[src/rtl/gray_pkg.sv]
`default_nettype none
// ============================================================================
//  Module      : gray_pkg
//  Description : Shared Gray/binary conversion functions and limit constants
//                for the Gray-code counter family.
//  Revision    : 1.0 - initial release
// ============================================================================
package gray_pkg;

    localparam int MAX_WIDTH = 16;

    localparam logic [MAX_WIDTH-1:0] c_ALL_ONES = '1;
    localparam logic [MAX_WIDTH-1:0] c_ZERO     = '0;

    // Callers zero-extend narrower values; leading zeros convert to zeros.
    function automatic logic [MAX_WIDTH-1:0] bin2gray(input logic [MAX_WIDTH-1:0] b);
        return b ^ (b >> 1);
    endfunction

    function automatic logic [MAX_WIDTH-1:0] gray2bin(input logic [MAX_WIDTH-1:0] g);
        logic [MAX_WIDTH-1:0] b;
        b[MAX_WIDTH-1] = g[MAX_WIDTH-1];
        for (int i = MAX_WIDTH - 2; i >= 0; i--) begin
            b[i] = b[i+1] ^ g[i];
        end
        return b;
    endfunction

endpackage
`default_nettype wire

[src/rtl/gray_conv.sv]
`default_nettype none
// ============================================================================
//  Module      : gray_conv
//  Description : Combinational binary->Gray and Gray->binary converter pair.
//  Revision    : 1.0 - initial release
// ============================================================================
module gray_conv
    import gray_pkg::*;
#(
    parameter int WIDTH = 4
) (
    input  logic [WIDTH-1:0] bin_in,
    output logic [WIDTH-1:0] gray_out,
    input  logic [WIDTH-1:0] gray_in,
    output logic [WIDTH-1:0] bin_out
);

    assign gray_out = WIDTH'(bin2gray(MAX_WIDTH'(bin_in)));
    assign bin_out  = WIDTH'(gray2bin(MAX_WIDTH'(gray_in)));

endmodule
`default_nettype wire

[src/rtl/gray_counter.sv]
`default_nettype none
// ============================================================================
//  Module      : gray_counter
//  Description : Registered up/down Gray counter with load, wrap/saturate
//                limits and a matching binary view of the same state.
//  Revision    : 1.0 - initial release
// ============================================================================
module gray_counter
    import gray_pkg::*;
#(
    parameter int WIDTH    = 4,
    parameter bit SATURATE = 1'b0
) (
    input  logic             clk,
    input  logic             rst,
    input  logic             en,
    input  logic             up,
    input  logic             load,
    input  logic [WIDTH-1:0] load_gray,
    output logic [WIDTH-1:0] gray_q,
    output logic [WIDTH-1:0] bin_q,
    output logic             wrap,
    output logic             at_limit
);

    localparam logic [WIDTH-1:0] c_MAX = WIDTH'(c_ALL_ONES);
    localparam logic [WIDTH-1:0] c_MIN = WIDTH'(c_ZERO);

    logic [WIDTH-1:0] r_bin;
    logic [WIDTH-1:0] r_gray;
    logic             r_wrap;
    logic             r_at_limit;

    logic [WIDTH-1:0] w_bin_next;
    logic [WIDTH-1:0] w_gray_next;
    logic [WIDTH-1:0] w_load_bin;
    logic             w_wrap_next;
    logic             w_at_limit_next;

    // One converter serves both the next-state Gray encode and the load decode.
    gray_conv #(
        .WIDTH (WIDTH)
    ) u_conv (
        .bin_in   (w_bin_next),
        .gray_out (w_gray_next),
        .gray_in  (load_gray),
        .bin_out  (w_load_bin)
    );

    always_comb begin
        w_bin_next  = r_bin;
        w_wrap_next = 1'b0;
        if (load) begin
            w_bin_next = w_load_bin;
        end else if (en) begin
            if (up) begin
                if (r_bin != c_MAX) begin
                    w_bin_next = r_bin + 1'b1;
                end else if (!SATURATE) begin
                    w_bin_next  = c_MIN;
                    w_wrap_next = 1'b1;
                end
            end else begin
                if (r_bin != c_MIN) begin
                    w_bin_next = r_bin - 1'b1;
                end else if (!SATURATE) begin
                    w_bin_next  = c_MAX;
                    w_wrap_next = 1'b1;
                end
            end
        end
        w_at_limit_next = up ? (w_bin_next == c_MAX) : (w_bin_next == c_MIN);
    end

    always_ff @(posedge clk) begin
        if (rst) begin
            r_bin      <= c_MIN;
            r_gray     <= c_MIN;
            r_wrap     <= 1'b0;
            r_at_limit <= 1'b0;
        end else begin
            r_bin      <= w_bin_next;
            r_gray     <= w_gray_next;
            r_wrap     <= w_wrap_next;
            r_at_limit <= w_at_limit_next;
        end
    end

    assign bin_q    = r_bin;
    assign gray_q   = r_gray;
    assign wrap     = r_wrap;
    assign at_limit = r_at_limit;

endmodule
`default_nettype wire
[config.mk]
export PLATFORM = ihp-sg13g2
export DESIGN_NAME = gray_counter
export DESIGN_NICKNAME = d
export VERILOG_FILES = /design/src/rtl/gray_pkg.sv /design/src/rtl/gray_conv.sv /design/src/rtl/gray_counter.sv
export SDC_FILE = /design/constraint.sdc
export NUM_CORES = 1
export LEC_CHECK = 0
export ABC_CLOCK_PERIOD_IN_PS = 2300
export BUFFER_PORTS_ARGS = -buffer_cell sg13g2_buf_1
export CAP_MARGIN = 15
export CORE_AREA = 24 24 87 90
export DETAILED_ROUTE_END_ITERATION = 10
export DIE_AREA = 0 0 111 114
export HOLD_SLACK_MARGIN = 0.08
export PLACE_DENSITY = 0.52
export SYNTH_ARGS = -nofsm -noshare
export SYNTH_HDL_FRONTEND = slang
export SYNTH_SLANG_ARGS = --single-unit
[constraint.sdc]
create_clock -name clk -period 2.3 [get_ports clk]
set_input_delay 0 -clock clk [delete_from_list [all_inputs] [get_ports clk]]
set_output_delay 0 -clock clk [all_outputs]
set_load 0.02 [all_outputs]
==> run summary, run 1 <==
Num CTS Buffers: 3
Max Clk Rate: 0.831 GHz
Root buffer cell: buf_2
IO Pins: 19
Worst EP arrival: 1.23 ns
Slew Viols, Final: 0
Post-layout total power: 372 uW
RD Place Congestion: 0.518
Yosys warnings: 1
Synth Cell Area: 987 um^2
Most area-hungry cell type in the Yosys netlist: dfrbpq_1
Largest net degree at the start of global routing: 9
FP Rows: 16
Pleak: 0.162 uW
Startpoint Class: register
Metal4 usage: 0%
Setup TNS: 0 ns
Mapped Avg Cell Area: 17.0 um^2
Pre-CTS setup slack: 1.13 ns
Detail Placement HPWL: 1580 um
Slew @ Worst Pin: 0.219 ns
Crit-path slowest cell: dfrbpq_1
Diode count: 0
Vias in the first global route: 499
DRT Wirelength: 1870 um
Worst VDD drop: 1.00 mV
Post-synthesis sequential area ratio: 44.7%
Delay-heaviest family, CP: simple AND/OR/NAND/NOR gates
Max-fanout violation count: 0
Unrepaired setup endpoints after global routing: no
Flops & latches, synth: 9
DIE WIDTH: 111 um
First-pass GRT wire length: 2850 um
Worst path required time: 2.33 ns
CP max FO: 7
CTS max path bufs: 2
Fill count: 266
Max-cap check violation count: 0
Antenna violations before repair: 0
Metal3 Resource Use GR: 3.72%
Final Hold Viols: 0
Port bufs: 18
Clock transition at path regs: 0.06 ns
Distinct cell type count after synthesis: 21
Hold WC Path Type: input port to register
Post-route setup slack: 1.10 ns
Endpoints failing setup: 0
# Post-CTS Setup Buffers: 0
Layout cell share with drive strength beyond 1: 7.87%
Buffers & Inverters on Critical Path: 0
Tcrit/Tclk final: 52.3%
Grt peak-use layer: Metal2
Overall die height: 114 um
Nets: 99
Via count: 451
Core area: 0.00380 mm^2
Status: complete, no violations
DRT iter0 DRCs: 29
Grt ovf: 0
Number of remaining DRC errors: 0
Crit. End Element: register
CTS tree: done
Min Tclk post-route: 1.20 ns
Well tap count: 0
Post-DRT Antenna Nets: 0
Die ar.: 0.0127 mm^2
Worst-Skew Late Latency: 0.16 ns
Grt Metal2 use: 5.01%
Global Route Usage Sum: 2.14%
Cell area power density: 305 mW/mm^2
Syn Inst Count: 58
Worst path max stage delay: 0.26 ns
Critical-path cell list: and4_1, o21ai_1, xor2_1, o21ai_1, or4_1, o21ai_1
TritonCTS Sinks: 9
Layout area overhead: 23.5%
Max Clock Skew: 0.00634 ns
Synth area leaders: dfrbpq_1 (45%), xnor2_1 (7.4%), mux2_2 (6.1%)
WL/cell: 21.0 um
Yosys top cell area share: 44.7%
CTS H-tree depth: 1
TritonRoute pass-1 iters: 2
Relative slew slack: 91.3%
Most frequent CP cell: o21ai_1
Post-CTS resize count: 0
WS Path Type: register to register
Vias per cell: 5.07
Starting Density: 26.0%
## power by group
part	switching [uW]	internal, uW
registers	7.12	230
clock network	33.6	27.2
logic	39.9	33.8
## worst reg2reg max path, delay by kind of cell (launching register included)
family	cells	stage delay [ns]
AND/OR/NAND/NOR	2	0.43
flip-flops	1	0.26
XOR/XNOR	1	0.09
AO/OA/AOI/OAI	3	0.28
## registers in the layout, indices dropped and copies added (netlist names)
signal / flops
gray_q: 3
wrap: 1
bin_q: 4
at_limit: 1
## worst paths after layout
check / depth (start not counted) / slack [ns] / startpoint / endpoint
worst min-delay path: 3 / 0.09 / load_gray[0] / bin_q[0]
worst max-delay path: 6 / 1.10 / bin_q[0] / at_limit
worst max register to register: 6 / 1.10 / bin_q[0] / at_limit
worst min register to register: 2 / 0.45 / bin_q[3] / wrap
## cell usage in the layout, fill, tap and decap left out, types with 4 or more instances in the layout
cell type / synthesis / routed
buf_1: 1 / 20
nand2_1: 6 / 6
tiehi: 1 / 9
nor2_1: 4 / 4
o21ai_1: 6 / 6
xnor2_1: 5 / 5
dfrbpq_1: 9 / 9
## metrics by stage
step / cells / hold slack [ns] / instance area, um^2 / util, %
3_5_place_dp: 83 / 0.199 / 1150 / 30.3
3_3_place_gp: 83 / 0.195 / 1150 / 30.3
4_1_cts: 89 / 0.0912 / 1220 / 32.1
5_1_grt: 89 / 0.0983 / 1220 / 32.1
6_report: 89 / 0.0890 / 1220 / 32.1
2_1_floorplan: 66 / 0.0905 / 1050 / -
## cells by family after synthesis
kind of cell,share of synthesized area (%)
XOR/XNOR,10.3
multiplexers,7.90
AO/OA/AOI/OAI,7.35
AND/OR/NAND/NOR,25.4
other,0.735
buffers and inverters,3.68
flip-flops,44.7
## area by class of cell
class                   instances  area, um^2  area share (%)
multi-input cells              45         503            41.2
flip-flops and latches          9         441            36.2
repair buffers                 22         178            14.6
tie cells                       9        65.3            5.36
clock buffers                   3        27.2            2.23
clock inverters                 1        5.44           0.446
## what timing repair did
item | CTS | global route
endpoints found under the hold margin | 5 | 0
endpoints found under the setup margin | 0 | 0
hold buffers | 2 | 0
## Yosys cell counts
master / count
nor2_1: 4
mux2_1: 1
and3_1: 2
and4_1: 1
nor3_1: 2
nand2b_1: 2
a21oi_1: 2
o21ai_1: 6
or2_1: 3
or4_1: 1
nand2_1: 6
nor2b_1: 3
xnor2_1: 5
buf_4: 2
nor4_2: 1
dfrbpq_1: 9
nand4_1: 1
tiehi: 1
buf_1: 1
xor2_1: 2
mux2_2: 3
## metal layers
layer,vias up,routed length [um]
Metal2,193,986
Metal5,-,0
Metal3,2,874
Metal4,0,5
Metal1,256,-
No activity file was read; power rests on OpenSTA's default activity.
==> run 2: changes to the inputs <==
Settings changed: ABC_AREA from default to 1, ABC_CLOCK_PERIOD_IN_PS 2300 to 1160, CORE_AREA 24 24 87 90 to default, CORE_MARGIN from default to 24, CORE_UTILIZATION from default to 26, DIE_AREA 0 0 111 114 to default.
Clock period 2.3 ns to 1.16 ns, I/O delays scaled along.
==> run 2 against run 1 <==
  * Flip-flop and latch count did not move
  * First-iteration DRC count is 6.9% higher
  * Sequential share of layout area shrank 1.8 points
  * Power is 97% higher
  * Count of clock-buffer cells in the layout unchanged
  * Register-to-register slack got worse by 0.97 ns
  * Clock power is 95% higher
  * Die area down 0.28%
  * Largest cell class unchanged
  * Sequential power up 96%
  * Worst hold slack got worse by 0.012 ns
==> run summary, run 2 <==
Diode count: 0
Most frequent cells in the layout: nand2_1 (19), buf_1 (18), inv_1 (9), nand3_1 (9), tiehi (9)
Starting Density: 27.7%
First-pass GRT wire length: 3330 um
Max Clk Rate: 0.964 GHz
Worst path depth: 10
Overall die height: 112 um
Top_reg_cell synth: dfrbpq_1
FP Rows: 16
# Post-CTS Setup Buffers: 0
Worst-Skew Late Latency: 0.15 ns
Port bufs: 18
Unrepaired setup endpoints after global routing: no
Post-CTS resize count: 0
Post-route setup slack: 0.122 ns
Startpoint Class: register
CP max FO: 6
Slew Viols, Final: 0
Reg-to-Reg End: at_limit
Crit. End Element: register
Layout cell share with drive strength beyond 1: 15.5%
CTS tree: done
Metal3 Resource Use GR: 3.23%
DRT iter0 DRCs: 31
Most common cell in the netlist: nand2_1
Nets: 120
Fill count: 292
Reg-to-reg startpoint: bin_q[0]
Distinct cell type count after synthesis: 22
Detail Placement HPWL: 1840 um
Worst path max stage delay: 0.24 ns
Synth area leaders: dfrbpq_1 (41%), nand2_1 (13%), nand3_1 (7.6%)
Vias in the first global route: 528
Max Clock Skew: 0.00165 ns
Cell area power density: 566 mW/mm^2
CTS H-tree depth: 1
Yosys warnings: 1
Post-layout total power: 732 uW
CTS max path bufs: 2
Slew @ Worst Pin: 0.172 ns
Yosys top cell area share: 41.0%
Die ar.: 0.0126 mm^2
Worst VDD drop: 2.08 mV
Post-DRT Antenna Nets: 0
RD Place Congestion: 0.472
Endpoints failing setup: 0
Post-synthesis sequential area ratio: 41.0%
IO Pins: 19
Status: complete, no violations
Synth Cell Area: 0.00108 mm^2
Layout area overhead: 20.2%
R2R depth: 10
Buffers & Inverters on Critical Path: 0
Worst path required time: 1.19 ns
Clock transition at path regs: 0.05 ns
Commonest cells in the netlist: nand2_1 (19), dfrbpq_1 (9), nand3_1 (9)
Via count: 518
Setup TNS: 0 ns
Dpl cell area: 0.00126 mm^2
Mapped Avg Cell Area: 13.3 um^2
Grt Metal2 use: 7.25%
Metal4 usage: 0%
Final Hold Viols: 0
Vias per cell: 4.71
Relative slew slack: 93.1%
Largest net degree at the start of global routing: 9
Pre-CTS setup slack: 0.0743 ns
Grt peak-use layer: Metal2
Max-cap check violation count: 0
Worst EP arrival: 1.07 ns
Max-fanout violation count: 0
Max FFs per register: 4
Pleak: 0.160 uW
Crit-path slowest cell: dfrbpq_2
Global Route Usage Sum: 2.49%
R2r setup slk: 0.12 ns
DRT Wirelength: 2090 um
DIE WIDTH: 112 um
Hold WC Path Type: input port to register
Hold Buf Count CTS: 0
Number of remaining DRC errors: 0
Min Tclk post-route: 1.04 ns
Critical-path cell list: nand2_1, nor2b_1, nand2_1, nand2_2, nand2_2, nand2_1, nand3_1, nand2_2, nand3_1, a21oi_1
Flops & latches, synth: 9
Antenna violations before repair: 0
Tcrit/Tclk final: 89.5%
Most area-hungry cell type in the Yosys netlist: dfrbpq_1
Commonest non-fill, non-tap cell in the layout: nand2_1
Grt ovf: 0
TritonCTS Sinks: 9
Beginning of the critical path: bin_q[0]
TritonRoute pass-1 iters: 3
Delay-heaviest family, CP: simple AND/OR/NAND/NOR gates
Non-filler cells, final: 110
Core area: 0.00389 mm^2
Well tap count: 0
Syn Inst Count: 81
Capture point of the worst path: at_limit
Num CTS Buffers: 3
Fin area: 0.00129 mm^2
Cells after DPL: 106
WL/cell: 19.0 um
WS Path Type: register to register
Root buffer cell: buf_2
==> run 2: cell count changes after synthesis, moves of 3 or more <==
cell / previous run / this run
nand3_1: 0 / 9
nand2_1: 6 / 19
inv_1: 0 / 8
o21ai_1: 6 / 2
mux2_2: 3 / 0
nand2_2: 0 / 4
or2_1: 3 / 0
nor2_2: 0 / 4
==> run 2: kinds of logic (layout without fill, tap and decap cells) <==
family                    count (synthesis)  after routing  share of synthesized area (%)
and+or+nand+nor                          49             49                           40.0
buffers and inverters                    10             31                           5.40
DFF                                       9              9                           41.0
AOI/OAI and AO/OA                         8              8                           7.59
xor gates and xnor gates                  4              4                           5.40
other                                     1              9                          0.675
==> run 2: layer usage <==
layer | wire length [um] | up-vias
Metal1 | - | 313
Metal2 | 1420 | 199
Metal3 | 654 | 6
Metal4 | 12 | 0
Metal5 | 0 | -
==> run 2: report_power, final <==
group	internal (uW)	total (uW)	switching, uW
Combinational	54.1	148	93.9
Sequential	453	465	12.3
Clock	53.9	119	64.6
Total	561	732	171
==> run 2: how the worst min path moves through the flow <==
stage / start / endpoint / depth (start not counted)
floorplan: rst / at_limit / 1
CTS: rst / at_limit / 2
detailed placement: rst / at_limit / 2
finish: rst / at_limit / 2
global route: rst / at_limit / 2
global placement: rst / at_limit / 2
==> run 2: worst register-to-register path, stage by stage, from the launching register on <==
cell,delay [ns]
dfrbpq_2,0.24
nand2_1,0.07
nor2b_1,0.06
nand2_1,0.08
nand2_2,0.05
nand2_2,0.04
nand2_1,0.04
nand3_1,0.11
nand2_2,0.07
nand3_1,0.08
a21oi_1,0.08
==> run 2: final cells by class <==
type                       count  area (um^2)  share of cell area, %
inverter                       9         50.8                   3.93
timing repair buffer          18          131                   10.1
clock buffer                   3         27.2                   2.10
tie                            9         65.3                   5.05
sequential                     9          445                   34.4
multi-input combinational     61          570                   44.0
clock inverter                 1         5.44                  0.421
==> run 2: per-stage QoR <==
stage | util (%) | hold slack [ns]
6_report | 33.3 | 0.0767
5_1_grt | 33.3 | 0.0868
4_1_cts | 33.2 | 0.0821
3_5_place_dp | 32.3 | 0.255
3_3_place_gp | 32.3 | 0.242
2_1_floorplan | - | 0.0527
==> run 3: changes to the inputs <==
Settings changed: PLACE_DENSITY 0.52 to 0.51, SYNTH_HIERARCHICAL from default to 1.
==> run 3 against run 2 <==
  * Die area is 7.9% higher
  * Critical endpoint is now gray_q[2]
  * Critical path type unchanged
  * Utilization increased by 0.11 points
  * Clock power about the same
==> run summary, run 3 <==
Worst path max stage delay: 0.23 ns
Post-synthesis sequential area ratio: 39.9%
TritonRoute pass-1 iters: 4
Vias in the first global route: 605
Sequential cell area: 495 um^2
Flops & latches, synth: 10
Synth area leaders: dfrbpq_1 (40%), nand2_1 (13%), nand3_1 (8.9%)
Core area: 0.00441 mm^2
Area occupied by multi-input gates: 617 um^2
Hold Crit Start: en
Fill count: 313
Port bufs: 18
Most area-hungry cell type in the Yosys netlist: dfrbpq_1
Largest net degree at the start of global routing: 9
Tcrit/Tclk final: 89.0%
TritonCTS Sinks: 10
Reg-to-reg startpoint: bin_q[0]
Grt ovf: 0
Endpoints failing setup: 0
Top_reg_cell synth: dfrbpq_1
Final Hold Viols: 0
DRT Wirelength: 2200 um
Most frequent cells in the layout: nand2_1 (22), buf_1 (20), inv_1 (14)
Number of remaining DRC errors: 0
CP max FO: 6
Delay-heaviest family, CP: simple AND/OR/NAND/NOR gates
Mapped Avg Cell Area: 12.6 um^2
RD Place Congestion: 0.492
Syn Inst Count: 97
Well tap count: 0
Antenna violations before repair: 0
Worst EP arrival: 1.07 ns
Worst-Skew Late Latency: 0.16 ns
Overall die height: 117 um
Post-DRT Antenna Nets: 0
Crit-path slowest cell: dfrbpq_2
Fin area: 0.00147 mm^2
IO Pins: 19
Relative slew slack: 93.5%
Max Clock Skew: 0.00543 ns
Beginning of the critical path: bin_q[0]
CTS max path bufs: 2
Distinct cell type count after synthesis: 18
Commonest cells in the netlist: nand2_1 (22), inv_1 (14), nand3_1 (12)
Buffers & Inverters on Critical Path: 1
FP Rows: 17
Layout cell share with drive strength beyond 1: 14.8%
Slew @ Worst Pin: 0.162 ns
Startpoint Class: register
Clock transition at path regs: 0.06 ns
Cells after DPL: 123
Layout area overhead: 20.0%
Num CTS Buffers: 3
First-pass GRT wire length: 3590 um
Global Route Usage Sum: 2.48%
Die ar.: 0.0136 mm^2
Max-fanout violation count: 0
Max Clk Rate: 0.969 GHz
Critical-path cell list: nand3_1, nand2_1, nand2_1, nand2_1, nand3_1, nand2_1, inv_1, xor2_1, nor2b_1
Commonest non-fill, non-tap cell in the layout: nand2_1
DIE WIDTH: 117 um
Detail Placement HPWL: 1910 um
Root buffer cell: buf_2
Max-cap check violation count: 0
Cell area power density: 551 mW/mm^2
Nets: 139
Slew Viols, Final: 0
Pleak: 0.186 uW
CTS H-tree depth: 1
Crit. End Element: register
WL/cell: 17.2 um
Synth Cell Area: 0.00123 mm^2
Worst VDD drop: 2.81 mV
Min Tclk post-route: 1.03 ns
Vias per cell: 4.59
Yosys warnings: 4
CTS tree: done
Diode count: 0
Hold WC Path Type: input port to register
Yosys top cell area share: 39.9%
Finished Core Util: 33.4%
Starting Density: 27.8%
DRT iter0 DRCs: 20
Status: complete, no violations
Worst path required time: 1.19 ns
Non-filler cells, final: 128
Dpl cell area: 0.00142 mm^2
Most common cell in the netlist: nand2_1
Via count: 588
Most frequent CP cell: nand2_1
WS Path Type: register to register
run 3: changes by cell type in the layout (fill, tap and decap cells not counted), moves of 2 or more:
cell     previous run  this run
nor2b_1             2         4
nor2_2              4         1
nor3_1              2         0
nand2_2             4         7
xnor2_1             3         1
buf_1              18        20
nand3_1             9        12
xor2_1              1         4
inv_4               0         2
nand2_1            19        22
a21oi_1             4         2
o21ai_1             2         0
inv_1               9        14
nor2_1              4         9
run 3: layout make-up:
| cell class | count | share of cell area [%] |
|---|---|---|
| inverters | 16 | 6.66 |
| multi-input cells | 68 | 41.9 |
| tie cells | 10 | 4.93 |
| repair buffers | 21 | 11.0 |
| flip-flops and latches | 10 | 33.7 |
| clock buffers | 3 | 1.85 |
run 3: cells by family after synthesis:
logic type,Yosys count,synth area share [%]
compound gates,2,1.48
other cells,1,0.592
simple gates,61,42.9
xor+xnor,5,5.92
buf+inv,18,9.17
flops,10,39.9
run 3: where the power goes:
part           internal, uW  switching, uW
clock                  51.4           68.3
combinational          73.3            100
sequential              506           11.3
run 3: final timing paths:
| path | endpoint | slack, ns | cells past startpoint |
|---|---|---|---|
| setup / recovery | gray_q[2] | 0.13 | 9 |
| hold reg to reg | wrap | 0.34 | 2 |
| setup reg to reg | gray_q[2] | 0.13 | 9 |
| hold / removal | wrap | 0.11 | 3 |
run 3: stage by stage:
| step | setup slack, ns | power (uW) | hold slack (ns) | TNS, ns |
|---|---|---|---|---|
| 2_1_floorplan | 0.153 | 644 | 0.0527 | 0 |
| 3_3_place_gp | 0.107 | 693 | 0.234 | 0 |
| 3_5_place_dp | 0.0649 | 695 | 0.232 | 0 |
| 4_1_cts | 0.0660 | 817 | 0.0926 | 0 |
| 5_1_grt | -0.00109 | 856 | 0.101 | -0.00109 |
| 6_report | 0.128 | 811 | 0.108 | 0 |
run 3: metal layers:
metal	share of wire [%]	GRT usage [%]	vias to the layer above	wire length, um
Metal3	42	3.57	6	924
Metal4	1.9	0	0	42
Metal1	-	-	351	-
Metal5	0	0	-	0
Metal2	56	6.73	231	1230
run 3: tightest hold or removal path: cells and delay by family:
kind                   cells  cell delay, ns
and+or+nand+nor            1            0.08
buffers and inverters      1            0.13
AOI/OAI and AO/OA          1            0.03
run 3: what timing repair did:
item / 4_1_cts / 5_1_grt
setup endpoints to repair: 0 / 4
resized for setup: 0 / 3
hold buffers: 1 / 0
hold endpoints to repair: 2 / 0
setup buffers: 0 / 1
